Note: the PDK is modified. The flow below ran on IHP SG13G2 with a modified .lib file, in which the cells' delays, pin capacitances and power were randomly rescaled. The results are therefore not those of the original IHP SG13G2. The other PDK files (.lef, .gds, wire RC) are unchanged.

**config.mk**
```make
export PLATFORM = ihp-sg13g2
export DESIGN_NAME = fsm_101_seq_gen
export DESIGN_NICKNAME = d
export VERILOG_FILES = /design/src/rtl/fsm_101_pkg.sv /design/src/rtl/fsm_101_match_counter.sv /design/src/rtl/fsm_101_seq_gen.sv
export SDC_FILE = /design/constraint.sdc
export NUM_CORES = 1
export LEC_CHECK = 0
export ABC_AREA = 1
export BUFFER_PORTS_ARGS = -buffer_cell sg13g2_buf_4
export CAP_MARGIN = 5
export CORE_MARGIN = 20
export CORE_UTILIZATION = 45
export CTS_BUF_LIST = sg13g2_buf_4
export CTS_CLUSTER_DIAMETER = 50
export DETAILED_ROUTE_END_ITERATION = 16
export LIB_FILES = /design/modified/sg13g2_stdcell_typ_1p20V_25C.lib
export PLACE_DENSITY = 0.67
export SLEW_MARGIN = 20
export SYNTH_ARGS = -nofsm -noshare
export SYNTH_HDL_FRONTEND = slang
export SYNTH_HIERARCHICAL = 1
export SYNTH_SLANG_ARGS = --single-unit
export TNS_END_PERCENT = 100
```
**constraint.sdc**
```tcl
create_clock -name clk -period 1.49 [get_ports clk]
set_input_delay 0.2235 -clock clk [delete_from_list [all_inputs] [get_ports clk]]
set_output_delay 0.2235 -clock clk [all_outputs]
set_load 0.03 [all_outputs]
```
**src/rtl/fsm_101_pkg.sv**
```systemverilog
// fsm_101_pkg: shared types and constants for the "101" sequence detector family.
//   state_e     - sequence generator FSM states
//   PAT_101     - the detected bit pattern, oldest bit in the MSB
//   DEF_*       - default generator parameters
//   is_pat_101  - true when two history bits plus the new bit form PAT_101
package fsm_101_pkg;

    localparam int unsigned DEF_WIDTH = 16;
    localparam int unsigned DEF_CNT_W = 5;
    localparam int unsigned DEF_GAP   = 2;

    localparam logic [2:0] PAT_101 = 3'b101;

    typedef enum logic [1:0] {
        StIdle,
        StShift,
        StGap
    } state_e;

    // hist[1] is the older of the two previous bits.
    function automatic logic is_pat_101(input logic [1:0] hist, input logic new_bit);
        return {hist, new_bit} == PAT_101;
    endfunction

endpackage

```
**src/rtl/fsm_101_match_counter.sv**
```systemverilog
// fsm_101_match_counter: counts overlapping "101" occurrences in a serial bit stream.
// Behaves as the reference twin of the Mealy detector: one increment per detector pulse.
//   clk        - system clock, rising edge
//   reset      - asynchronous, active-high reset
//   clear      - synchronous clear of history and count (start of a new word)
//   in_bit     - serial bit
//   bit_valid  - in_bit carries a payload bit this cycle
//   match_cnt  - registered count, updated the cycle after the completing bit
module fsm_101_match_counter
    import fsm_101_pkg::*;
#(
    parameter int unsigned CNT_W = DEF_CNT_W
) (
    input  logic             clk,
    input  logic             reset,
    input  logic             clear,
    input  logic             in_bit,
    input  logic             bit_valid,
    output logic [CNT_W-1:0] match_cnt
);

    logic [1:0]       hist_q, hist_d;
    logic [CNT_W-1:0] cnt_q, cnt_d;

    // A cleared history of 2'b00 can never look like the leading "10", so the first two
    // bits of a word cannot produce a false match.
    always_comb begin
        hist_d = hist_q;
        cnt_d  = cnt_q;
        if (clear) begin
            hist_d = 2'b00;
            cnt_d  = '0;
        end else if (bit_valid) begin
            hist_d = {hist_q[0], in_bit};
            if (is_pat_101(hist_q, in_bit)) begin
                cnt_d = cnt_q + CNT_W'(1);
            end
        end
    end

    always_ff @(posedge clk or posedge reset) begin
        if (reset) begin
            hist_q <= 2'b00;
            cnt_q  <= '0;
        end else begin
            hist_q <= hist_d;
            cnt_q  <= cnt_d;
        end
    end

    assign match_cnt = cnt_q;

endmodule

```
**src/rtl/fsm_101_seq_gen.sv**
```systemverilog
// fsm_101_seq_gen: serial pattern transmitter for the fsm_101 detector.
// Captures a word and a bit length, shifts the bits out MSB-first one per clock, then
// inserts GAP idle cycles. Counts overlapping "101" occurrences in the emitted stream.
//   clk        - system clock, rising edge
//   reset      - asynchronous, active-high reset
//   start      - send request, sampled only while idle
//   data       - word; data[len-1] .. data[0] are sent
//   len        - bit count; 0 ignores the request, values above WIDTH clamp to WIDTH
//   out        - serial bit (0 when out_valid is low)
//   out_valid  - out carries a payload bit
//   busy       - high from the first bit through the last gap cycle
//   done       - one-cycle pulse in the cycle after the last bit
//   match_cnt  - "101" count for the current or most recent word
module fsm_101_seq_gen
    import fsm_101_pkg::*;
#(
    parameter int unsigned WIDTH = DEF_WIDTH,
    parameter int unsigned CNT_W = DEF_CNT_W,
    parameter int unsigned GAP   = DEF_GAP
) (
    input  logic             clk,
    input  logic             reset,
    input  logic             start,
    input  logic [WIDTH-1:0] data,
    input  logic [CNT_W-1:0] len,
    output logic             out,
    output logic             out_valid,
    output logic             busy,
    output logic             done,
    output logic [CNT_W-1:0] match_cnt
);

    localparam int unsigned GAP_W = (GAP > 1) ? $clog2(GAP) : 1;
    localparam logic [CNT_W-1:0] WIDTH_C = CNT_W'(WIDTH);

    state_e           state_q, state_d;
    logic [WIDTH-1:0] shreg_q, shreg_d;
    logic [CNT_W-1:0] idx_q, idx_d;
    logic [GAP_W-1:0] gap_q, gap_d;
    logic             out_q, out_d;
    logic             out_valid_q, out_valid_d;
    logic             busy_q, busy_d;
    logic             done_q, done_d;

    logic [CNT_W-1:0] len_clamped;
    logic [WIDTH-1:0] data_aligned;
    logic             accept;

    assign len_clamped  = (len > WIDTH_C) ? WIDTH_C : len;
    // Left-align the payload so the next bit to send is always shreg[WIDTH-1].
    assign data_aligned = data << (WIDTH_C - len_clamped);
    assign accept       = (state_q == StIdle) && start && (len != '0);

    always_comb begin
        state_d     = state_q;
        shreg_d     = shreg_q;
        idx_d       = idx_q;
        gap_d       = gap_q;
        out_d       = 1'b0;
        out_valid_d = 1'b0;
        busy_d      = 1'b0;
        done_d      = 1'b0;

        unique case (state_q)
            StIdle: begin
                if (accept) begin
                    // First bit goes out in the cycle right after the accept edge.
                    state_d     = StShift;
                    out_d       = data_aligned[WIDTH-1];
                    shreg_d     = data_aligned << 1;
                    idx_d       = len_clamped - CNT_W'(1);
                    out_valid_d = 1'b1;
                    busy_d      = 1'b1;
                end
            end
            StShift: begin
                busy_d = 1'b1;
                if (idx_q == '0) begin
                    state_d = StGap;
                    done_d  = 1'b1;
                    gap_d   = GAP_W'(GAP - 1);
                end else begin
                    out_d       = shreg_q[WIDTH-1];
                    shreg_d     = shreg_q << 1;
                    idx_d       = idx_q - CNT_W'(1);
                    out_valid_d = 1'b1;
                end
            end
            StGap: begin
                if (gap_q == '0) begin
                    state_d = StIdle;
                end else begin
                    gap_d  = gap_q - GAP_W'(1);
                    busy_d = 1'b1;
                end
            end
            default: begin
                state_d = StIdle;
            end
        endcase
    end

    always_ff @(posedge clk or posedge reset) begin
        if (reset) begin
            state_q     <= StIdle;
            shreg_q     <= '0;
            idx_q       <= '0;
            gap_q       <= '0;
            out_q       <= 1'b0;
            out_valid_q <= 1'b0;
            busy_q      <= 1'b0;
            done_q      <= 1'b0;
        end else begin
            state_q     <= state_d;
            shreg_q     <= shreg_d;
            idx_q       <= idx_d;
            gap_q       <= gap_d;
            out_q       <= out_d;
            out_valid_q <= out_valid_d;
            busy_q      <= busy_d;
            done_q      <= done_d;
        end
    end

    // Watches the registered serial output, so counts land one cycle after each bit.
    fsm_101_match_counter #(
        .CNT_W (CNT_W)
    ) u_match_counter (
        .clk       (clk),
        .reset     (reset),
        .clear     (accept),
        .in_bit    (out_q),
        .bit_valid (out_valid_q),
        .match_cnt (match_cnt)
    );

    assign out       = out_q;
    assign out_valid = out_valid_q;
    assign busy      = busy_q;
    assign done      = done_q;

endmodule
```
**ihp-sg13g2_excerpts/config.mk**
```make
# Excerpt of ihp-sg13g2/config.mk
# A value set with ?= is a default, which the design's own settings replace.
export DONT_USE_CELLS += \
sg13g2_lgcp_1 \
sg13g2_sighold \
sg13g2_slgcp_1 \
sg13g2_dfrbp_2
export CORE_MARGIN ?= 17.5
export PLACE_DENSITY ?= 0.65
export MIN_ROUTING_LAYER    ?= Metal2
export MAX_ROUTING_LAYER    ?= Metal5
```
**ihp-sg13g2_excerpts/tech.lef**
```lef
# Excerpt of ihp-sg13g2/lef/sg13g2_tech.lef
LAYER Metal1
  TYPE ROUTING ;
  DIRECTION HORIZONTAL ;
  PITCH 0.42 ;
  WIDTH 0.16 ;
END Metal1
LAYER Metal2
  TYPE ROUTING ;
  DIRECTION VERTICAL ;
  PITCH 0.48 ;
  WIDTH 0.20 ;
END Metal2
LAYER Metal3
  TYPE ROUTING ;
  DIRECTION HORIZONTAL ;
  PITCH 0.42 ;
  WIDTH 0.20 ;
END Metal3
LAYER Metal4
  TYPE ROUTING ;
  DIRECTION VERTICAL ;
  PITCH 0.48 ;
  WIDTH 0.20 ;
END Metal4
LAYER Metal5
  TYPE ROUTING ;
  DIRECTION HORIZONTAL ;
  PITCH 0.42 ;
  WIDTH 0.20 ;
END Metal5
# Excerpt of ihp-sg13g2/lef/sg13g2_stdcell.lef
SITE CoreSite
  CLASS CORE ;
  SIZE 0.48 BY 3.78 ;
END CoreSite
```
**ihp-sg13g2_excerpts/setRC.tcl**
```tcl
# Excerpt of ihp-sg13g2/setRC.tcl
# kohm/um and pF/um, for estimates until the routed wires are extracted.
set_layer_rc -layer Metal2 -resistance 2.53519E-03 -capacitance 1.69121E-04
set_layer_rc -layer Metal3 -resistance 1.54329E-03 -capacitance 1.82832E-04
set_layer_rc -layer Metal4 -resistance 6.31424E-04 -capacitance 1.66454E-04
set_layer_rc -layer Metal5 -resistance 6.84051E-04 -capacitance 8.57431E-05
set_wire_rc -signal -resistance 2.07259E-03 -capacitance 1.73072E-04
set_wire_rc -clock -resistance 2.48603E-03 -capacitance 1.44812E-04
```
**ihp-sg13g2_excerpts/modified/cells.lib**
```liberty
/* modified .lib (not the original values) */
/* Excerpt of the modified library that the flow read. It holds, for a selection of cell families,
   the type with the most instances after synthesis of run 1. It also covers part of the worst setup
   path after layout of run 1. Delay tables are given for some arcs of that path, cut to the rows
   and columns near its slews and loads. Further tables are examples, with their first few index
   points only. Other cells, attributes and tables are omitted. */
/* /design/modified/sg13g2_stdcell_typ_1p20V_25C.lib (modified) */
library (sg13g2_stdcell_typ_1p20V_25C) {
  delay_model : table_lookup;
  capacitive_load_unit (1,pf);
  leakage_power_unit : "1pW";
  time_unit : "1ns";
  voltage_unit : "1V";
  nom_voltage : 1.2;
  power_lut_template (POWER_7x7ds1) {
    variable_1 : input_transition_time;
    variable_2 : total_output_net_capacitance;
  }
  lu_table_template (TIMING_DELAY_7x7ds1) {
    variable_1 : input_net_transition;
    variable_2 : total_output_net_capacitance;
  }
  power_lut_template (passive_POWER_7x1ds1) {
    variable_1 : input_transition_time;
  }
  cell (sg13g2_a21oi_1) {
    area : 9.072;
    cell_leakage_power : 310.233;
    pin (Y) {
      direction : "output";
      function : "!((A1*A2)+B1)";
      timing () {
        related_pin : "A1";
        timing_sense : negative_unate;
        timing_type : combinational;
        cell_rise (TIMING_DELAY_7x7ds1) {
          index_1 ("0.0186, 0.0966");
          index_2 ("0.001, 0.0234");
          values ( \
            "0.087253, 0.332388", \
            "0.135125, 0.392761" \
          );
        }
      }
    }
    pin (A1) {
      direction : "input";
      capacitance : 0.00394824;
      rise_capacitance : 0.00391156;
      fall_capacitance : 0.00398492;
    }
    pin (A2) {
      direction : "input";
      capacitance : 0.00399483;
      rise_capacitance : 0.00405552;
      fall_capacitance : 0.00393414;
    }
    pin (B1) {
      direction : "input";
      capacitance : 0.00377056;
      rise_capacitance : 0.00386293;
      fall_capacitance : 0.0036782;
    }
  }
  cell (sg13g2_and2_1) {
    area : 9.072;
    cell_leakage_power : 170.636;
    pin (X) {
      direction : "output";
      function : "(A*B)";
      timing () {
        related_pin : "A";
        timing_sense : positive_unate;
        timing_type : combinational;
        cell_rise (TIMING_DELAY_7x7ds1) {
          index_1 ("0.0186, 0.0966");
          index_2 ("0.001, 0.0234");
          values ( \
            "0.127954, 0.260708", \
            "0.19008, 0.324713" \
          );
        }
      }
    }
    pin (A) {
      direction : "input";
      capacitance : 0.00274596;
      rise_capacitance : 0.00274792;
      fall_capacitance : 0.002744;
    }
    pin (B) {
      direction : "input";
      capacitance : 0.00273901;
      rise_capacitance : 0.00279666;
      fall_capacitance : 0.00268136;
    }
  }
  cell (sg13g2_buf_1) {
    area : 7.2576;
    pin (X) {
      direction : "output";
      function : "A";
      timing () {
        related_pin : "A";
        timing_sense : positive_unate;
        timing_type : combinational;
        cell_rise (TIMING_DELAY_7x7ds1) {
          index_1 ("0.0186, 0.0966");
          index_2 ("0.001, 0.0234, 0.039");
          values ( \
            "0.0601381, 0.139531, 0.192258", \
            "0.100399, 0.180566, 0.233379" \
          );
        }
      }
    }
    pin (A) {
      direction : "input";
      capacitance : 0.00219549;
      rise_capacitance : 0.00222395;
      fall_capacitance : 0.00216703;
    }
  }
  cell (sg13g2_buf_2) {
    area : 9.072;
    cell_leakage_power : 239.639;
    pin (X) {
      direction : "output";
      function : "A";
    }
    pin (A) {
      direction : "input";
      capacitance : 0.00254068;
      rise_capacitance : 0.00258311;
      fall_capacitance : 0.00249825;
    }
  }
  cell (sg13g2_dfrbpq_1) {
    area : 48.9888;
    cell_leakage_power : 765.774;
    pin (Q) {
      direction : "output";
      function : "IQ";
      timing () {
        related_pin : "CLK";
        timing_sense : non_unate;
        timing_type : rising_edge;
        cell_rise (TIMING_DELAY_7x7ds1) {
          index_1 ("0.0186, 0.0966, 0.174");
          index_2 ("0.001, 0.0234, 0.039");
          values ( \
            "0.207895, 0.294669, 0.35228", \
            "0.257864, 0.345404, 0.403168", \
            "0.292004, 0.379383, 0.437132" \
          );
        }
      }
    }
    pin (CLK) {
      direction : "input";
      capacitance : 0.00265889;
      rise_capacitance : 0.00285058;
      fall_capacitance : 0.00243526;
      internal_power () {
        rise_power (passive_POWER_7x1ds1) {
          index_1 ("0.0186, 0.0966");
          values ( \
            "0.0166807, 0.0160974" \
          );
        }
      }
    }
    pin (D) {
      direction : "input";
      capacitance : 0.00136284;
      rise_capacitance : 0.00135315;
      fall_capacitance : 0.00137253;
    }
    pin (RESET_B) {
      direction : "input";
      capacitance : 0.00488319;
      rise_capacitance : 0.00489273;
      fall_capacitance : 0.00487524;
    }
    ff (IQ,IQN) {
      clear : "RESET_B'";
      clocked_on : "CLK";
      next_state : "D";
    }
  }
  cell (sg13g2_inv_1) {
    area : 5.4432;
    cell_leakage_power : 96.3949;
    pin (Y) {
      direction : "output";
      function : "!(A)";
    }
    pin (A) {
      direction : "input";
      capacitance : 0.00367034;
      rise_capacitance : 0.00373658;
      fall_capacitance : 0.00360411;
    }
  }
  cell (sg13g2_inv_8) {
    area : 18.144;
    pin (Y) {
      direction : "output";
      function : "!(A)";
      timing () {
        related_pin : "A";
        timing_sense : negative_unate;
        timing_type : combinational;
        cell_fall (TIMING_DELAY_7x7ds1) {
          index_1 ("0.0186, 0.0966, 0.174");
          index_2 ("0.001, 0.1872");
          values ( \
            "0.0173714, 0.0788227", \
            "0.0338824, 0.128496", \
            "0.0422045, 0.165497" \
          );
        }
      }
    }
    pin (A) {
      direction : "input";
      capacitance : 0.0287369;
      rise_capacitance : 0.0292507;
      fall_capacitance : 0.0282231;
    }
  }
  cell (sg13g2_nand2_1) {
    area : 7.2576;
    cell_leakage_power : 134.868;
    pin (Y) {
      direction : "output";
      function : "!(A*B)";
      timing () {
        related_pin : "A";
        timing_sense : negative_unate;
        timing_type : combinational;
        cell_rise (TIMING_DELAY_7x7ds1) {
          index_1 ("0.0186, 0.0966, 0.174");
          index_2 ("0.001, 0.0234");
          values ( \
            "0.0418011, 0.159823", \
            "0.0804183, 0.238304", \
            "0.0996899, 0.300487" \
          );
        }
      }
    }
    pin (A) {
      direction : "input";
      capacitance : 0.00294365;
      rise_capacitance : 0.00298619;
      fall_capacitance : 0.0029011;
    }
    pin (B) {
      direction : "input";
      capacitance : 0.00303768;
      rise_capacitance : 0.00315795;
      fall_capacitance : 0.0029174;
    }
  }
  cell (sg13g2_nor2_1) {
    area : 7.2576;
    cell_leakage_power : 161.701;
    pin (Y) {
      direction : "output";
      function : "!(A+B)";
      timing () {
        related_pin : "A";
        timing_sense : negative_unate;
        timing_type : combinational;
        cell_fall (TIMING_DELAY_7x7ds1) {
          index_1 ("0.0966, 0.174");
          index_2 ("0.001, 0.0234, 0.039");
          values ( \
            "0.0694395, 0.166383, 0.216572", \
            "0.0897924, 0.214171, 0.272769" \
          );
        }
      }
      timing () {
        related_pin : "B";
        timing_sense : negative_unate;
        timing_type : combinational;
        cell_fall (TIMING_DELAY_7x7ds1) {
          index_1 ("0.0186, 0.0966, 0.174, 0.3294");
          index_2 ("0.001, 0.0234");
          values ( \
            "0.0296172, 0.0995498", \
            "0.0583153, 0.161704", \
            "0.0736339, 0.208112", \
            "0.0929734, 0.277505" \
          );
        }
      }
      internal_power () {
        related_pin : "B";
        rise_power (POWER_7x7ds1) {
          index_1 ("0.0186, 0.0966");
          index_2 ("0.001, 0.0234, 0.039");
          values ( \
            "0.00240467, 0.00285444, 0.00285714", \
            "0.00231487, 0.00258177, 0.00262" \
          );
        }
      }
    }
    pin (A) {
      direction : "input";
      capacitance : 0.00370963;
      rise_capacitance : 0.00367486;
      fall_capacitance : 0.0037444;
    }
    pin (B) {
      direction : "input";
      capacitance : 0.00356125;
      rise_capacitance : 0.00365118;
      fall_capacitance : 0.00347131;
    }
  }
  cell (sg13g2_nor2_2) {
    area : 10.8864;
    pin (Y) {
      direction : "output";
      function : "!(A+B)";
      timing () {
        related_pin : "B";
        timing_sense : negative_unate;
        timing_type : combinational;
        cell_rise (TIMING_DELAY_7x7ds1) {
          index_1 ("0.0186, 0.0966, 0.174");
          index_2 ("0.001, 0.0234");
          values ( \
            "0.0419322, 0.134078", \
            "0.0696396, 0.179877", \
            "0.0838971, 0.218178" \
          );
        }
      }
    }
    pin (A) {
      direction : "input";
      capacitance : 0.00708005;
      rise_capacitance : 0.00702427;
      fall_capacitance : 0.00713583;
    }
    pin (B) {
      direction : "input";
      capacitance : 0.00683727;
      rise_capacitance : 0.00701637;
      fall_capacitance : 0.00665816;
    }
  }
  cell (sg13g2_nor2b_1) {
    area : 9.072;
    pin (Y) {
      direction : "output";
      function : "!(A+!B_N)";
      timing () {
        related_pin : "A";
        timing_sense : negative_unate;
        timing_type : combinational;
        cell_fall (TIMING_DELAY_7x7ds1) {
          index_1 ("0.0186, 0.0966");
          index_2 ("0.001, 0.0234");
          values ( \
            "0.0295176, 0.0995119", \
            "0.0581569, 0.161714" \
          );
        }
      }
    }
    pin (A) {
      direction : "input";
      capacitance : 0.00356665;
      rise_capacitance : 0.0036568;
      fall_capacitance : 0.00347649;
    }
    pin (B_N) {
      direction : "input";
      capacitance : 0.00276443;
      rise_capacitance : 0.00280128;
      fall_capacitance : 0.0027276;
    }
  }
  cell (sg13g2_o21ai_1) {
    area : 9.072;
    cell_leakage_power : 158.3;
    pin (Y) {
      direction : "output";
      function : "!((A1+A2)*B1)";
      timing () {
        related_pin : "A2";
        timing_sense : negative_unate;
        timing_type : combinational;
        cell_rise (TIMING_DELAY_7x7ds1) {
          index_1 ("0.0186, 0.0966");
          index_2 ("0.001, 0.0234");
          values ( \
            "0.0619928, 0.229346", \
            "0.0931712, 0.267112" \
          );
        }
      }
      internal_power () {
        related_pin : "B1";
        rise_power (POWER_7x7ds1) {
          index_1 ("0.0186, 0.0966, 0.174");
          index_2 ("0.001, 0.0234");
          values ( \
            "0.00255469, 0.00332939", \
            "0.00232333, 0.00297335", \
            "0.00254701, 0.00275514" \
          );
        }
      }
    }
    pin (A1) {
      direction : "input";
      capacitance : 0.00465274;
      rise_capacitance : 0.00478057;
      fall_capacitance : 0.00452491;
    }
    pin (A2) {
      direction : "input";
      capacitance : 0.00461003;
      rise_capacitance : 0.00486801;
      fall_capacitance : 0.00435205;
    }
    pin (B1) {
      direction : "input";
      capacitance : 0.00442929;
      rise_capacitance : 0.00455348;
      fall_capacitance : 0.0043051;
    }
  }
  cell (sg13g2_xnor2_1) {
    area : 14.5152;
    cell_leakage_power : 284.36;
    pin (Y) {
      direction : "output";
      function : "!(A^B)";
      timing () {
        related_pin : "A";
        timing_sense : non_unate;
        timing_type : combinational;
        cell_rise (TIMING_DELAY_7x7ds1) {
          index_1 ("0.0186, 0.0966");
          index_2 ("0.001, 0.0234");
          values ( \
            "0.0620116, 0.212513", \
            "0.0934091, 0.249185" \
          );
        }
      }
    }
    pin (A) {
      direction : "input";
      capacitance : 0.00832025;
      rise_capacitance : 0.00836937;
      fall_capacitance : 0.00827113;
    }
    pin (B) {
      direction : "input";
      capacitance : 0.0075307;
      rise_capacitance : 0.00756222;
      fall_capacitance : 0.00749917;
    }
  }
}
```
# results with the modified .lib
Word level (Yosys, flattened, before mapping)
Index checks and enable logic that the tools add are counted.
Storage, ports and cells
  flip-flop bits (word level): 35
  input bits: 24
  output and inout port bits: 9
  logic and storage cells: 66
Operators by class
  add/sub/neg operators: 5
  $lt $le $gt $ge: 1
  eq/ne operators: 7
  shift operators: 1
  mux-type cells: 29
  reductions and logical operators: 13
Operators by type and width (count)
  16-bit 2-to-1 mux: 2
  16-bit case mux with 2 select lines: 1
  5-bit 2-to-1 mux: 6
  16-bit by 5-bit << shifter with 16-bit output: 1
  2-bit 2-to-1 mux: 5
  5-bit case mux with 2 select lines: 1
  5-bit by 1-bit subtractor with 5-bit output, second input constant: 2
  1-bit 2-to-1 mux: 9
  2-bit != test, second input constant: 4
  2-bit nonzero test: 4
  1-bit case mux with 2 select lines: 3
  2-bit case mux with 3 select lines: 1
  3-bit AND reduction: 2
  5-bit by 1-bit adder with 5-bit output, second input constant: 1
  5-bit > comparator, second input constant: 1
  5-bit zero test: 1
  5-bit nonzero test: 1
  5-bit subtractor, first input constant: 1
  2-bit AND reduction: 2
  3-bit equality test, second input constant: 1
  1-bit case mux with 3 select lines: 1
  2-bit by 1-bit equality test with 1-bit output, second input constant: 1
  2-bit equality test, second input constant: 1
  1-bit logical AND: 2
  2 further kinds: 2

Depth between registers and ports, before layout
Gate-level depths: netlist of run 1.
  word-level depth: 6
  mapped depth: 12
  depth with buffers taken out: 11

By module
Netlist of run 1, hierarchy kept.
By module, submodules not included
  fsm_101_seq_gen: instances 1, cells each 326, area each 3737.6 µm², sequential area each 1322.7 µm²
  fsm_101_match_counter: instances 1, cells each 37, area each 609.6 µm², sequential area each 342.9 µm²

Least setup slack after synthesis of run 1
Ideal clock, no wire load.
  kind: in2reg
  start: input len[0]
  end: register shreg_q[14]
  library setup time: 0.162 ns
  data arrival time: 1.462 ns
  data required time: 1.328 ns
  setup slack: -0.134 ns
  cell stages on the path: 8
  buffers on the path: 1
  path through: nor2_2 > nand2_1 > nor3_1 > nor2b_1 > nor2_2 > buf_2 > nand2_1 > nor2b_1
Between the ends
  elaborated cells between the ends (all ways): 10
  those cells by class: add/sub: 1; order compare: 1; eq/ne: 1; shift: 1; mux: 3; reduce/logical: 3
RTL lines
  start: declaration: line fsm_101_seq_gen.sv:25  | input logic [CNT_W-1:0] len,
  5-bit nonzero test: line fsm_101_seq_gen.sv:52  | assign accept = (state_q == StIdle) && start && (len != '0);
  1-bit logical AND: line fsm_101_seq_gen.sv:52
  via accept: line fsm_101_seq_gen.sv:47  | logic accept;
  2-bit != test (no line)
  3-bit AND reduction (no line)
  end signal: assignment: line fsm_101_seq_gen.sv:115  | shreg_q <= shreg_d;
  end: declaration: line fsm_101_seq_gen.sv:37  | logic [WIDTH-1:0] shreg_q, shreg_d;
The timed path passes the listed nets, and every way through them passes these cells. The select of a mux whose other input is x is not followed.
A chain may end at the register's enable or synchronous reset.

Worst setup path after layout of run 1
  start: input len[0]
  end: register shreg_q[14]
Between the ends
  cells in the longest elaborated chain, start to end: 6
  elaborated cells between the ends (all ways): 10
  those cells by class: add/sub: 1; order compare: 1; eq/ne: 1; shift: 1; mux: 3; reduce/logical: 3
RTL lines
  5-bit > comparator: line fsm_101_seq_gen.sv:49  | assign len_clamped = (len > WIDTH_C) ? WIDTH_C : len;
  5-bit 2-to-1 mux: line fsm_101_seq_gen.sv:49
  5-bit subtractor: line fsm_101_seq_gen.sv:51  | assign data_aligned = data << (WIDTH_C - len_clamped);
  16-bit by 5-bit << shifter with 16-bit output: line fsm_101_seq_gen.sv:51
  16-bit 2-to-1 mux: line fsm_101_seq_gen.sv:66  | if (accept) begin
  16-bit case mux with 2 select lines: line fsm_101_seq_gen.sv:64  | unique case (state_q)
Parallel ways exist; a longest one is shown, timed or not. The select of a mux whose other input is x is not followed.

The excerpt's cells in the synthesized netlist of run 1
Instances and area
  nor2_1: count 86, total area 624.2 µm²
  o21ai_1: count 66, total area 598.8 µm²
  inv_1: count 44, total area 239.5 µm²
  nand2_1: count 36, total area 261.3 µm²
  dfrbpq_1: count 34, total area 1665.6 µm²
  nor2b_1: count 28, total area 254.0 µm²
  nor2_2: count 10, total area 108.9 µm²
  buf_2: count 8, total area 72.6 µm²
  a21oi_1: count 4, total area 36.3 µm²
  buf_1: count 2, total area 14.5 µm²
  xnor2_1: count 1, total area 14.5 µm²
  and2_1: count 1, total area 9.1 µm²
  other types (14): count 43, total area 448.1 µm²
  total: count 363, total area 4347.3 µm²

Cell delays on the worst setup path of the routed design of run 1
Extracted parasitics: loads include the wires, and delays are computed at the effective capacitance, not at the whole load.
Start of the path
  kind: in2reg
  arrival at the input port: 0.2235 ns
Arc by arc
  buf_16: arc A -> X, edges rise -> rise, wire delay to the input 0.0002 ns, input transition 0.0005 ns, load 0.0387 pF, arc delay 0.0661 ns, output arrival 0.2898 ns
  inv_8: arc A -> Y, edges rise -> fall, wire delay to the input 0.0003 ns, input transition 0.0270 ns, load 0.0146 pF, arc delay 0.0239 ns, output arrival 0.3140 ns
  nor2_2: arc A -> Y, edges fall -> rise, wire delay to the input 0.0001 ns, input transition 0.0145 ns, load 0.0359 pF, arc delay 0.1898 ns, output arrival 0.5039 ns
  buf_8: arc A -> X, edges rise -> rise, wire delay to the input 0.0007 ns, input transition 0.2175 ns, load 0.0428 pF, arc delay 0.1760 ns, output arrival 0.6807 ns
  buf_1: arc A -> X, edges rise -> rise, wire delay to the input 0.0001 ns, input transition 0.0506 ns, load 0.0113 pF, arc delay 0.1131 ns, output arrival 0.7939 ns
  nor2_1: arc B -> Y, edges rise -> fall, wire delay to the input 0.0001 ns, input transition 0.0662 ns, load 0.0077 pF, arc delay 0.0742 ns, output arrival 0.8682 ns
  nor2_2: arc B -> Y, edges fall -> rise, wire delay to the input 0.0001 ns, input transition 0.0522 ns, load 0.0148 pF, arc delay 0.1151 ns, output arrival 0.9833 ns
  nor2_1: arc A -> Y, edges rise -> fall, wire delay to the input 0.0002 ns, input transition 0.1083 ns, load 0.0156 pF, arc delay 0.1382 ns, output arrival 1.1218 ns
  nor3_1: arc C -> Y, edges fall -> rise, wire delay to the input 0.0002 ns, input transition 0.0995 ns, load 0.0080 pF, arc delay 0.1955 ns, output arrival 1.3175 ns
  nor2_1: arc B -> Y, edges rise -> fall, wire delay to the input 0.0001 ns, input transition 0.1913 ns, load 0.0081 pF, arc delay 0.1203 ns, output arrival 1.4379 ns
  o21ai_1: arc A2 -> Y, edges fall -> rise, wire delay to the input 0.0001 ns, input transition 0.0835 ns, load 0.0046 pF, arc delay 0.1160 ns, output arrival 1.5540 ns
  nor2b_1: arc A -> Y, edges rise -> fall, wire delay to the input 0.0000 ns, input transition 0.0938 ns, load 0.0046 pF, arc delay 0.0735 ns, output arrival 1.6276 ns
  nor2b_1: arc A -> Y, edges fall -> rise, wire delay to the input 0.0000 ns, input transition 0.0473 ns, load 0.0023 pF, arc delay 0.0701 ns, output arrival 1.6978 ns
At the end point
  data arrival time: 1.6978 ns
  data required time: 1.6038 ns
  setup slack: -0.0940 ns

# results with the modified .lib
==> impl_results.md, run 1 <==
* Run status: complete, but fails checks
* Failing checks: setup timing
* CTS max path bufs at 2
* Final GP Congestion at just over 0.5
* Grt ovf at 0
* Die Height at 138 um
* Hold Crit Class: in -> async
* # DRC at 0
* Layout Nets at 536
* Slew Limit Fails at 0
* Share of cells above drive strength 1 at around a third
* Mapped Cells at 363
* Max-fanout violation count at 0
* Lkg Pwr at 391 nW
* Synth cell types at 26
* Final TNS setup at -593 ps
* Internal reg-to-reg setup slack at -40 ps
* Hpwl dp at 7490 um
* CP arrival at around 1700 ps
* H-Tree Depth at 3
* Syn_area_per_cell at ~12 um^2
* Metal2 Routed Length at 5600 um
* Seq/Total Area, Yosys at 38.3%
* Metal4 routed WL at 380 um
* Pwr dens at around 900 nW/um^2
* Antenna-violating nets left at 0
* CP peak stage delay at 200 ps
* Antenna violations before repair at 0
* Final WS setup at -94.0 ps
* Crit path top cell by count: nor2_1
* Slew @ Worst Pin at 279 ps
* Syn_nets at slightly below 400
* Max-cap viol count at 0
* Slowest CP cell: nor3_1
* Die ar. at 19,100 um^2
* Crit path launch type: input pin
* CTS tree: built
* Crit-path max FO at 6
* IR drop worst, VDD at 10.3 mV
* Post-cts hold buffer count at 0
* Final core utilization at about 69%
* Antenna diode count at 0
* # IOs at 33
* Synth top area share at 38.3%
* Yosys reg bits at 34
* Worst-Skew Late Latency at 270 ps
* Reg2Reg Depth at 11
* GRT Util Overall at 6.92%
* Wirelength per Cell at 18.7 um
* Reg clk slew, reported paths at approximately 50 ps
* Metal3 wire len at about 3700 um
* First-pass DRT Iterations at 4
* Post-synth top cells: 86 x nor2_1, 66 x o21ai_1, 44 x inv_1, 36 x nand2_1, 34 x dfrbpq_1
* # fillers at 488
* Top Family by Delay on Critical Path: simple AND/OR/NAND/NOR gates
* Count leader, synth: nor2_1
* Reg-to-reg endpoint: shreg_q[10]$_DFFE_PP0P_
* Via count at 2,709
* Input/output buffers at 32
* CTS Sinks at 34
* Non-Filler Instances at 516
* Number of global-route vias before repair at 2,633
* 1st-iter DRT viols at 116
* Critical path required time at 1600 ps
* Crit-path cells: buf_16, inv_8, nor2_2, buf_8, buf_1, nor2_1, nor2_2, nor2_1, nor3_1, nor2_1, o21ai_1, nor2b_1, nor2b_1
* Initial core utilization at around 47%
* Fmax at 0.631 GHz
* Commonest register cell after synthesis: dfrbpq_1
* First-pass GRT wire length at roughly 15,000 um
* Crit path buf inv count at 4
* Vias per cell at 5.25
* Crit path kind: in -> reg
* Synth Warn # at 4
* Core area at 9250 um^2
* Fin crit share at 106%
* Layout area overhead at 46.2%
* Area contributors post-synth: dfrbpq_1 38%, nor2_1 14%, o21ai_1 14%
* Syn Std Cell Area at 4350 um^2
* # rows at 25
* Fin. Hold Viols at 0
* Synth area leader: dfrbpq_1
* # setup viols final at 16
* Largest net degree at the start of global routing at 9
* Minimum clock period at approximately 1600 ps
* CP endpoint kind: flop
* Final wirelength at 9650 um
* RR Startpoint: idx_q[3]$_DFFE_PP0P_
* Tapcells at 0
* Clock tree root driver cell: buf_4
* RSZ-0062 raised after global routing: yes
* Placed cell count at about 480
* Num CTS Buffers at 9
* Rel. slew slack at 88.9%
* Die width at 138 um
* Clock Skew at 2.84 ps
-- power breakdown --
part	internal (W)	switching (W)
clock	0.000234	0.000214
sequential	0.00270	0.000151
combinational	0.00116	0.00123
total	0.00410	0.00160
-- layout by cell type, fill, tap and decap left out, drive strengths merged --
cell type / count
xor2: 1
inv: 55
xnor2: 1
nand2b: 1
nand3b: 1
buf: 159
nand3: 2
dfrbpq: 34
and2: 1
a21oi: 5
nor2: 96
nand2: 39
nor3: 25
nor2b: 29
o21ai: 66
a22oi: 1
-- layer usage --
layer	track usage, %	vias up	part of all wire [%]
Metal1	-	1481	-
Metal2	19.8	1160	58
Metal3	9.26	68	38
Metal4	0	0	3.9
Metal5	0	-	0
-- layout make-up --
class / count / area, um^2 / share of cell area, %
repair buffers: 150 / 1680 / 26.4
multi-input cells: 268 / 2540 / 40.0
clock buffers: 9 / 131 / 2.06
inverters: 49 / 299 / 4.71
clock inverters: 6 / 32.7 / 0.514
flip-flops and latches: 34 / 1670 / 26.3
-- worst reg2reg max path: cells and delay by family, from the launching register on --
family / cells / stage delay [ps]
and+or+nand+nor: 7 / 740
buffers and inverters: 3 / 310
DFF: 1 / 260
AOI/OAI and AO/OA: 1 / 60
-- state kept, by name, indices dropped and copies added (netlist names) --
register / flops
shreg_q: 15
idx_q: 5
u_match_counter/match_cnt: 5
state_q: 2
u_match_counter/hist_q: 2
busy: 1
done: 1
gap_q: 1
out: 1
out_valid: 1
-- per-stage QoR --
stage / worst slack (ps) / total power (W) / hold slack, ps / instance area (um^2)
global route: -204 / 0.00598 / 325 / 6350
global placement: -394 / 0.00478 / 378 / 5570
CTS: -50.2 / 0.00554 / 324 / 6030
detailed placement: -420 / 0.00482 / 387 / 5570
finish: -94.0 / 0.00570 / 331 / 6350
floorplan: -38.3 / 0.00422 / 364 / 4470
-- cell families after synthesis --
logic type	count (synthesis)	share of synthesized area [%]
flops	34	38.3
buf+inv	61	9.39
compound gates	72	15.2
xor+xnor	2	0.668
simple gates	194	36.4
-- worst max path at each step --
stage / depth (start not counted) / from / to / slack, ps
after floorplan: 8 / len[1] / shreg_q[11]$_DFFE_PP0P_ / -40
after CTS: 10 / idx_q[0]$_DFFE_PP0P_ / shreg_q[7]$_DFFE_PP0P_ / -50
after detailed placement: 13 / len[0] / shreg_q[15]$_DFFE_PP0P_ / -420
final: 13 / len[0] / shreg_q[14]$_DFFE_PP0P_ / -90
after global routing: 13 / len[0] / shreg_q[15]$_DFFE_PP0P_ / -200
after global placement: 13 / len[0] / shreg_q[8]$_DFFE_PP0P_ / -390
-- repair_timing --
action | 4_1_cts | 5_1_grt
resized for setup | 44 | 37
pin swaps | 15 | 37
endpoints found under the setup margin | 20 | 26
setup buffers | 8 | 15
(Power assumes the default switching activity.)
==> inputs of run 2 (changes only) <==
==> constraint.sdc (replaced) <==
create_clock -name clk -period 1.49 [get_ports clk]
set_input_delay 0.298 -clock clk [delete_from_list [all_inputs] [get_ports clk]]
set_output_delay 0.298 -clock clk [all_outputs]
set_load 0.03 [all_outputs]
# results with the modified .lib
==> run 2 against run 1 <==
  * The run still ends with setup timing unresolved
  * Register-to-register slack worse by 80 ps
  * Largest cell class unchanged
  * Clock-buffer cell count stayed put
  * Clock power is 2% higher
  * Power is 5.7% higher
  * Cell count is 2.3% higher
  * Combinational power is 13% higher
  * Wire length is 2.5% higher
  * Clock skew is 1.6 ps higher
==> impl_results.md, run 2 (synthesis gave the netlist of run 1 again) <==
* Run status: complete, but fails checks
* Failing checks: setup timing
* Most frequent cells in the layout: 84 x buf_1, 66 x o21ai_1, 57 x nor2_1, 43 x inv_1, 43 x buf_4
* Vias per cell at 5.27
* Metal2 Routed Length at 5840 um
* Fin crit share at 108%
* Slew Limit Fails at 0
* Fin. Hold Viols at 0
* Placed cell count at roughly 480
* Crit path launch type: flop
* Input/output buffers at 32
* Worst-Skew Late Latency at 280 ps
* Initial core utilization at 47.0%
* Largest reg by FF count: shreg_q
* Final wirelength at slightly below 10,000 um
* Crit-path max FO at 8
* Minimum clock period at 1610 ps
* Clock tree root driver cell: buf_4
* Share of cells above drive strength 1 at between 30% and 40%
* Crit path top cell by count: nor2_2
* Largest net degree at the start of global routing at 9
* Max-fanout violation count at 0
* CTS max path bufs at 2
* Max-cap viol count at 0
* Final GP Congestion at 0.497
* CP endpoint kind: flop
* Top Family by Delay on Critical Path: simple AND/OR/NAND/NOR gates
* Pre-CTS WS at -438 ps
* Pwr dens at 925 nW/um^2
* Reg clk slew, reported paths at 50 ps
* Num CTS Buffers at 9
* Antenna-violating nets left at 0
* # setup viols final at 19
* Wirelength per Cell at roughly 19 um
* # IOs at 33
* Metal4 routed WL at 213 um
* # DRC at 0
* Tapcells at 0
* Die ar. at about 19,000 um^2
* # rows at 25
* Antenna violations before repair at 0
* Rel. slew slack at 88.8%
* Layout Nets at around 550
* Layout area overhead at 49.8%
* Crit path buf inv count at 3
* Hpwl dp at 7580 um
* Number of global-route vias before repair at 2,730
* Final WS setup at -122 ps
* IR drop worst, VDD at 22.7 mV
* 1st-iter DRT viols at 125
* CTS tree: built
* Slowest CP cell: dfrbpq_2
* Grt ovf at 0
* Crit-path cells: nor2_2, nand2_2, nor3_2, nor2_2, nor2_2, buf_8, inv_8, buf_2, o21ai_1, nor2b_1, nor2_1
* Fmax at ~0.62 GHz
* Slew @ Worst Pin at 281 ps
* CP peak stage delay at 260 ps
* Max reg flops at 15
* Most common cell after layout, fill and taps aside: buf_1
* H-Tree Depth at 3
* Clock Skew at 4.43 ps
* Metal3 wire len at ~3800 um
* GRT Util Overall at ~7%
* Critical path required time at ~1600 ps
* RSZ-0062 raised after global routing: yes
* Non-Filler Instances at 528
* Via count at 2,781
* First-pass GRT wire length at about 16,000 um
* Hold Crit Class: in -> async
* Lkg Pwr at 370 nW
* Crit path kind: reg -> reg
* CTS Sinks at 34
* Die Height at about 140 um
* CP arrival at approximately 1700 ps
* First-pass DRT Iterations at 4
* Core area at between 9000 and 10,000 um^2
* Die width at ~140 um
* Antenna diode count at 0
==> run 2: cell count changes in the layout (fill, tap and decap cells not counted), moves of 3 or more <==
cell     previous run  this run
nor2_2             36        39
nand2_1            22        16
nor2_1             60        57
nand2_2            17        23
buf_1              87        84
buf_2              15        31
==> run 2: per-layer routing <==
layer / up-vias / global-route usage [%] / part of all wire, %
Metal2: 1229 / 19.1 / 59
Metal3: 51 / 10.1 / 39
Metal5: - / 0 / 0
Metal4: 0 / 0 / 2.2
Metal1: 1501 / - / -
==> run 2: through the flow <==
stage	instance area (um^2)	TNS (ps)	util [%]	total power, W	hold slack, ps
floorplan	4500	-1380	-	0.00426	364
global placement	5590	-7970	60.4	0.00487	379
detailed placement	5590	-8460	60.4	0.00491	387
CTS	6130	-1680	66.2	0.00574	363
global route	6510	-3110	70.4	0.00630	354
finish	6510	-1050	70.4	0.00602	370
==> run 2: worst paths after layout <==
kind	end	from	cells past startpoint	slack [ps]
worst min-delay path	shreg_q[5]$_DFFE_PP0P_	reset	2	370
max in group asynchronous	shreg_q[2]$_DFFE_PP0P_	reset	3	730
worst min register to register	gap_q$_DFFE_PP0P_	gap_q$_DFFE_PP0P_	2	400
worst max-delay path	shreg_q[6]$_DFFE_PP0P_	idx_q[0]$_DFFE_PP0P_	11	-120
worst max register to register	shreg_q[6]$_DFFE_PP0P_	idx_q[0]$_DFFE_PP0P_	11	-120
min in group clk	gap_q$_DFFE_PP0P_	gap_q$_DFFE_PP0P_	2	400
==> run 2: worst register-to-register path: stages (launching register included) <==
cell and delay (ps):
dfrbpq_2 260, nor2_2 90, nand2_2 110, nor3_2 170
nor2_2 110, nor2_2 140, buf_8 140, inv_8 50
buf_2 100, o21ai_1 70, nor2b_1 90, nor2_1 110
==> run 2: what timing repair did <==
item | CTS | global route
setup buffers | 20 | 20
setup endpoints to repair | 21 | 24
hold buffers | 0 | 0
gates cloned | 0 | 0
gates resized for setup | 42 | 66
pin swaps | 24 | 41
==> run 2: layout make-up <==
| class | count | area (um^2) |
|---|---|---|
| clock inverters | 6 | 32.7 |
| inverters | 49 | 310 |
| clock buffers | 9 | 131 |
| multi-input cells | 268 | 2590 |
| fillers | 484 | 2740 |
| repair buffers | 162 | 1780 |
| flip-flops and latches | 34 | 1670 |
==> run 2: where the power goes <==
part	internal, W	switching [W]
clock network	0.000234	0.000222
registers	0.00270	0.000157
logic	0.00138	0.00133
total	0.00431	0.00171
==> inputs of run 3 (changes only) <==
--- a/config.mk
+++ b/config.mk
@@ -9,15 +9,14 @@
 export BUFFER_PORTS_ARGS = -buffer_cell sg13g2_buf_4
 export CAP_MARGIN = 5
 export CORE_MARGIN = 20
-export CORE_UTILIZATION = 45
+export CORE_UTILIZATION = 54
 export CTS_BUF_LIST = sg13g2_buf_4
 export CTS_CLUSTER_DIAMETER = 50
 export DETAILED_ROUTE_END_ITERATION = 16
 export LIB_FILES = /design/modified/sg13g2_stdcell_typ_1p20V_25C.lib
-export PLACE_DENSITY = 0.67
+export PLACE_DENSITY = 0.79
 export SLEW_MARGIN = 20
 export SYNTH_ARGS = -nofsm -noshare
 export SYNTH_HDL_FRONTEND = slang
-export SYNTH_HIERARCHICAL = 1
 export SYNTH_SLANG_ARGS = --single-unit
 export TNS_END_PERCENT = 100
# results with the modified .lib
==> run 3 against run 2 <==
  * Critical endpoint is now state_q[1]$_DFFE_PP0P_
  * Clock power about the same
  * Non-clock buffer count decreased by 4
  * Largest power group unchanged
  * Synthesized cell count decreased by 3.0%
  * Synthesized area increased by 0.17%
  * Hold slack improved by 29 ps
  * Die area decreased by 12%
  * Power decreased by 2.3%
  * The flow still finishes with violations (setup timing)
  * First-iteration DRC count increased by 26%
  * Critical path depth unchanged
  * Clock skew increased by 1.1 ps
  * Critical path type unchanged
  * Cell count decreased by 2.8%
  * Sequential share of layout area increased by 0.54 points
==> impl_results.md, run 3 <==
* Run status: complete, but fails checks
* Failing checks: setup timing
* Max-fanout violation count at 0
* Crit-path max FO at 3
* Final TNS setup at -1970 ps
* # setup viols final at 26
* Metal2 Routed Length at 5560 um
* CTS Sinks at 34
* Number of global-route vias before repair at roughly 2,800
* Antenna diode count at 0
* Core area at roughly 7800 um^2
* Hold Crit Class: reg -> reg
* Final WS setup at -141 ps
* Input/output buffers at 32
* GRT Util Overall at 8.22%
* Syn_nets at between 300 and 400
* Die ar. at approximately 17,000 um^2
* Worst-Skew Late Latency at 280 ps
* # rows at 23
* Metal3 wire len at approximately 4100 um
* Synth Warn # at 1
* Final GP Congestion at 0.518
* Tapcells at 0
* Syn_area_per_cell at between 10 and 15 um^2
* Share of cells above drive strength 1 at 33.5%
* Syn Std Cell Area at 4350 um^2
* Layout Nets at 533
* Final wirelength at 10,200 um
* # IOs at 33
* RR Startpoint: idx_q[0]$_DFFE_PP0P_
* Grt Metal4 use at 0.138%
* Post-cts hold buffer count at 0
* Hold Path End: gap_q$_DFFE_PP0P_
* Max-cap viol count at 0
* Metal3 Resource Use GR at roughly an eighth
* Final Hold Slack at 399 ps
* Yosys reg bits at 34
* Synth area leader: dfrbpq_1
* Commonest register cell after synthesis: dfrbpq_1
* First-pass DRT Iterations at 4
* Crit path kind: reg -> reg
* Metal4 routed WL at 497 um
* Max reg flops at 15
* Vias per cell at 5.55
* First-pass GRT wire length at roughly 16,000 um
* Reg2Reg Depth at 11
* Hold path cells at 2
* Fmax at roughly 0.61 GHz
* Synth cell types at 22
* Mapped Cells at ~350
* CTS tree: built
* RSZ-0062 raised after global routing: yes
* Pwr dens at 922 nW/um^2
* Lkg Pwr at 237 nW
* H-Tree Depth at 3
* CTS max path bufs at 2
* Layout area overhead at 46.6%
* Clock Skew at around 5.6 ps
* Minimum clock period at 1630 ps
* Hold path start: gap_q$_DFFE_PP0P_
* Die Height at 130 um
* Area contributors post-synth: dfrbpq_1 38%, o21ai_1 14%, nor2_1 13%
* Antenna-violating nets left at 0
* Die width at 130 um
* Clock tree root driver cell: buf_4
* IR drop worst, VDD at 10.8 mV
* 1st-iter DRT viols at 157
* Most common cell after layout, fill and taps aside: buf_1
* Seq/Total Area, Yosys at 38.3%
* CP arrival at ~1700 ps
* Internal reg-to-reg setup slack at -140 ps
* Largest net degree at the start of global routing at 9
* Wirelength per Cell at 19.9 um
* Synth top area share at between 30% and 40%
* Metal2 Usage GRT at a little under a quarter
* Crit path launch type: flop
* Largest reg by FF count: shreg_q
* Reg-to-reg endpoint: state_q[1]$_DFFE_PP0P_
* Num CTS Buffers at 9
* Reg clk slew, reported paths at approximately 50 ps
* Rel. slew slack at 89.0%
* GR peak layer: Metal2
* Via count at 2,848
* Slew @ Worst Pin at roughly 280 ps
* Hpwl dp at 7550 um
* CP endpoint kind: flop
* Grt ovf at 0
* # DRC at 0
* Slew Limit Fails at 0
* Count leader, synth: nor2_1
* Antenna violations before repair at 0
* Initial core utilization at 56.1%
* Critical path required time at 1580 ps
* Most frequent cells in the layout: 89 x buf_1, 69 x o21ai_1, 46 x nor2_1, 42 x buf_4, 37 x inv_1
* Total power at 0.00589 W
* Post-synth top cells: 76 x nor2_1, 69 x o21ai_1, 42 x nand2_1, 37 x inv_1, 34 x dfrbpq_1
* Fin crit share at 109%
* Fin. Hold Viols at 0
==> run 3: area by class of cell <==
| cell class | instances | area (um^2) |
|---|---|---|
| Multi-Input combinational cell | 265 | 2530 |
| Timing Repair Buffer | 158 | 1760 |
| Sequential cell | 34 | 1670 |
| Fill cell | 319 | 1380 |
| Inverter | 41 | 256 |
| Clock buffer | 9 | 131 |
| Clock inverter | 6 | 32.7 |
==> run 3: how the worst max path moves through the flow <==
stage,to,startpoint,cells after the start
finish,state_q[1]$_DFFE_PP0P_,idx_q[0]$_DFFE_PP0P_,11
global route,state_q[1]$_DFFE_PP0P_,idx_q[0]$_DFFE_PP0P_,11
CTS,u_match_counter.match_cnt[4]$_DFFE_PP0P_,out$_DFF_PP0_,8
detailed placement,shreg_q[7]$_DFFE_PP0P_,len[0],11
global placement,shreg_q[7]$_DFFE_PP0P_,len[0],11
floorplan,u_match_counter.match_cnt[4]$_DFFE_PP0P_,out_valid$_DFF_PP0_,7
==> run 3: metal layers <==
metal   up-vias  share of wire (%)
Metal5        -                  0
Metal2     1278                 55
Metal3       98                 40
Metal1     1472                  -
Metal4        0                4.9
==> run 3: cell families (layout without fill, tap and decap cells) <==
logic type	after synthesis	in the layout	share of synthesized area (%)
compound gates	76	76	15.8
simple gates	186	186	35.0
buf+inv	53	214	9.96
flops	34	34	38.3
xor+xnor	3	3	1.00
==> run 3: through the flow <==
stage | utilization [%] | cells | setup slack, ps | area, um^2
after floorplan | - | 352 | -239 | 4510
after global placement | 73.6 | 473 | -384 | 5710
after detailed placement | 73.6 | 473 | -451 | 5710
after CTS | 80.4 | 502 | -111 | 6240
after global routing | 82.3 | 513 | -264 | 6380
final | 82.3 | 513 | -141 | 6380
==> run 3: where the power goes <==
| group | internal [W] | switching [W] | total, W |
|---|---|---|---|
| logic | 0.00125 | 0.00130 | 0.00256 |
| clock network | 0.000234 | 0.000220 | 0.000454 |
| registers | 0.00271 | 0.000161 | 0.00287 |
| total | 0.00420 | 0.00168 | 0.00589 |
==> run 3: worst max-delay path: stages, from the launching register on <==
cell,delay (ps)
dfrbpq_2,260
nor2_2,90
nand2_2,110
nor3_2,160
buf_1,130
buf_1,90
buf_1,100
buf_1,80
buf_1,80
buf_1,90
nand2_2,150
nand2_2,100
==> run 3: what timing repair did <==
action                     4_1_cts  5_1_grt
setup buffers                   14       11
pin swaps                       20       19
resized for setup               51       19
setup endpoints to repair       26       28
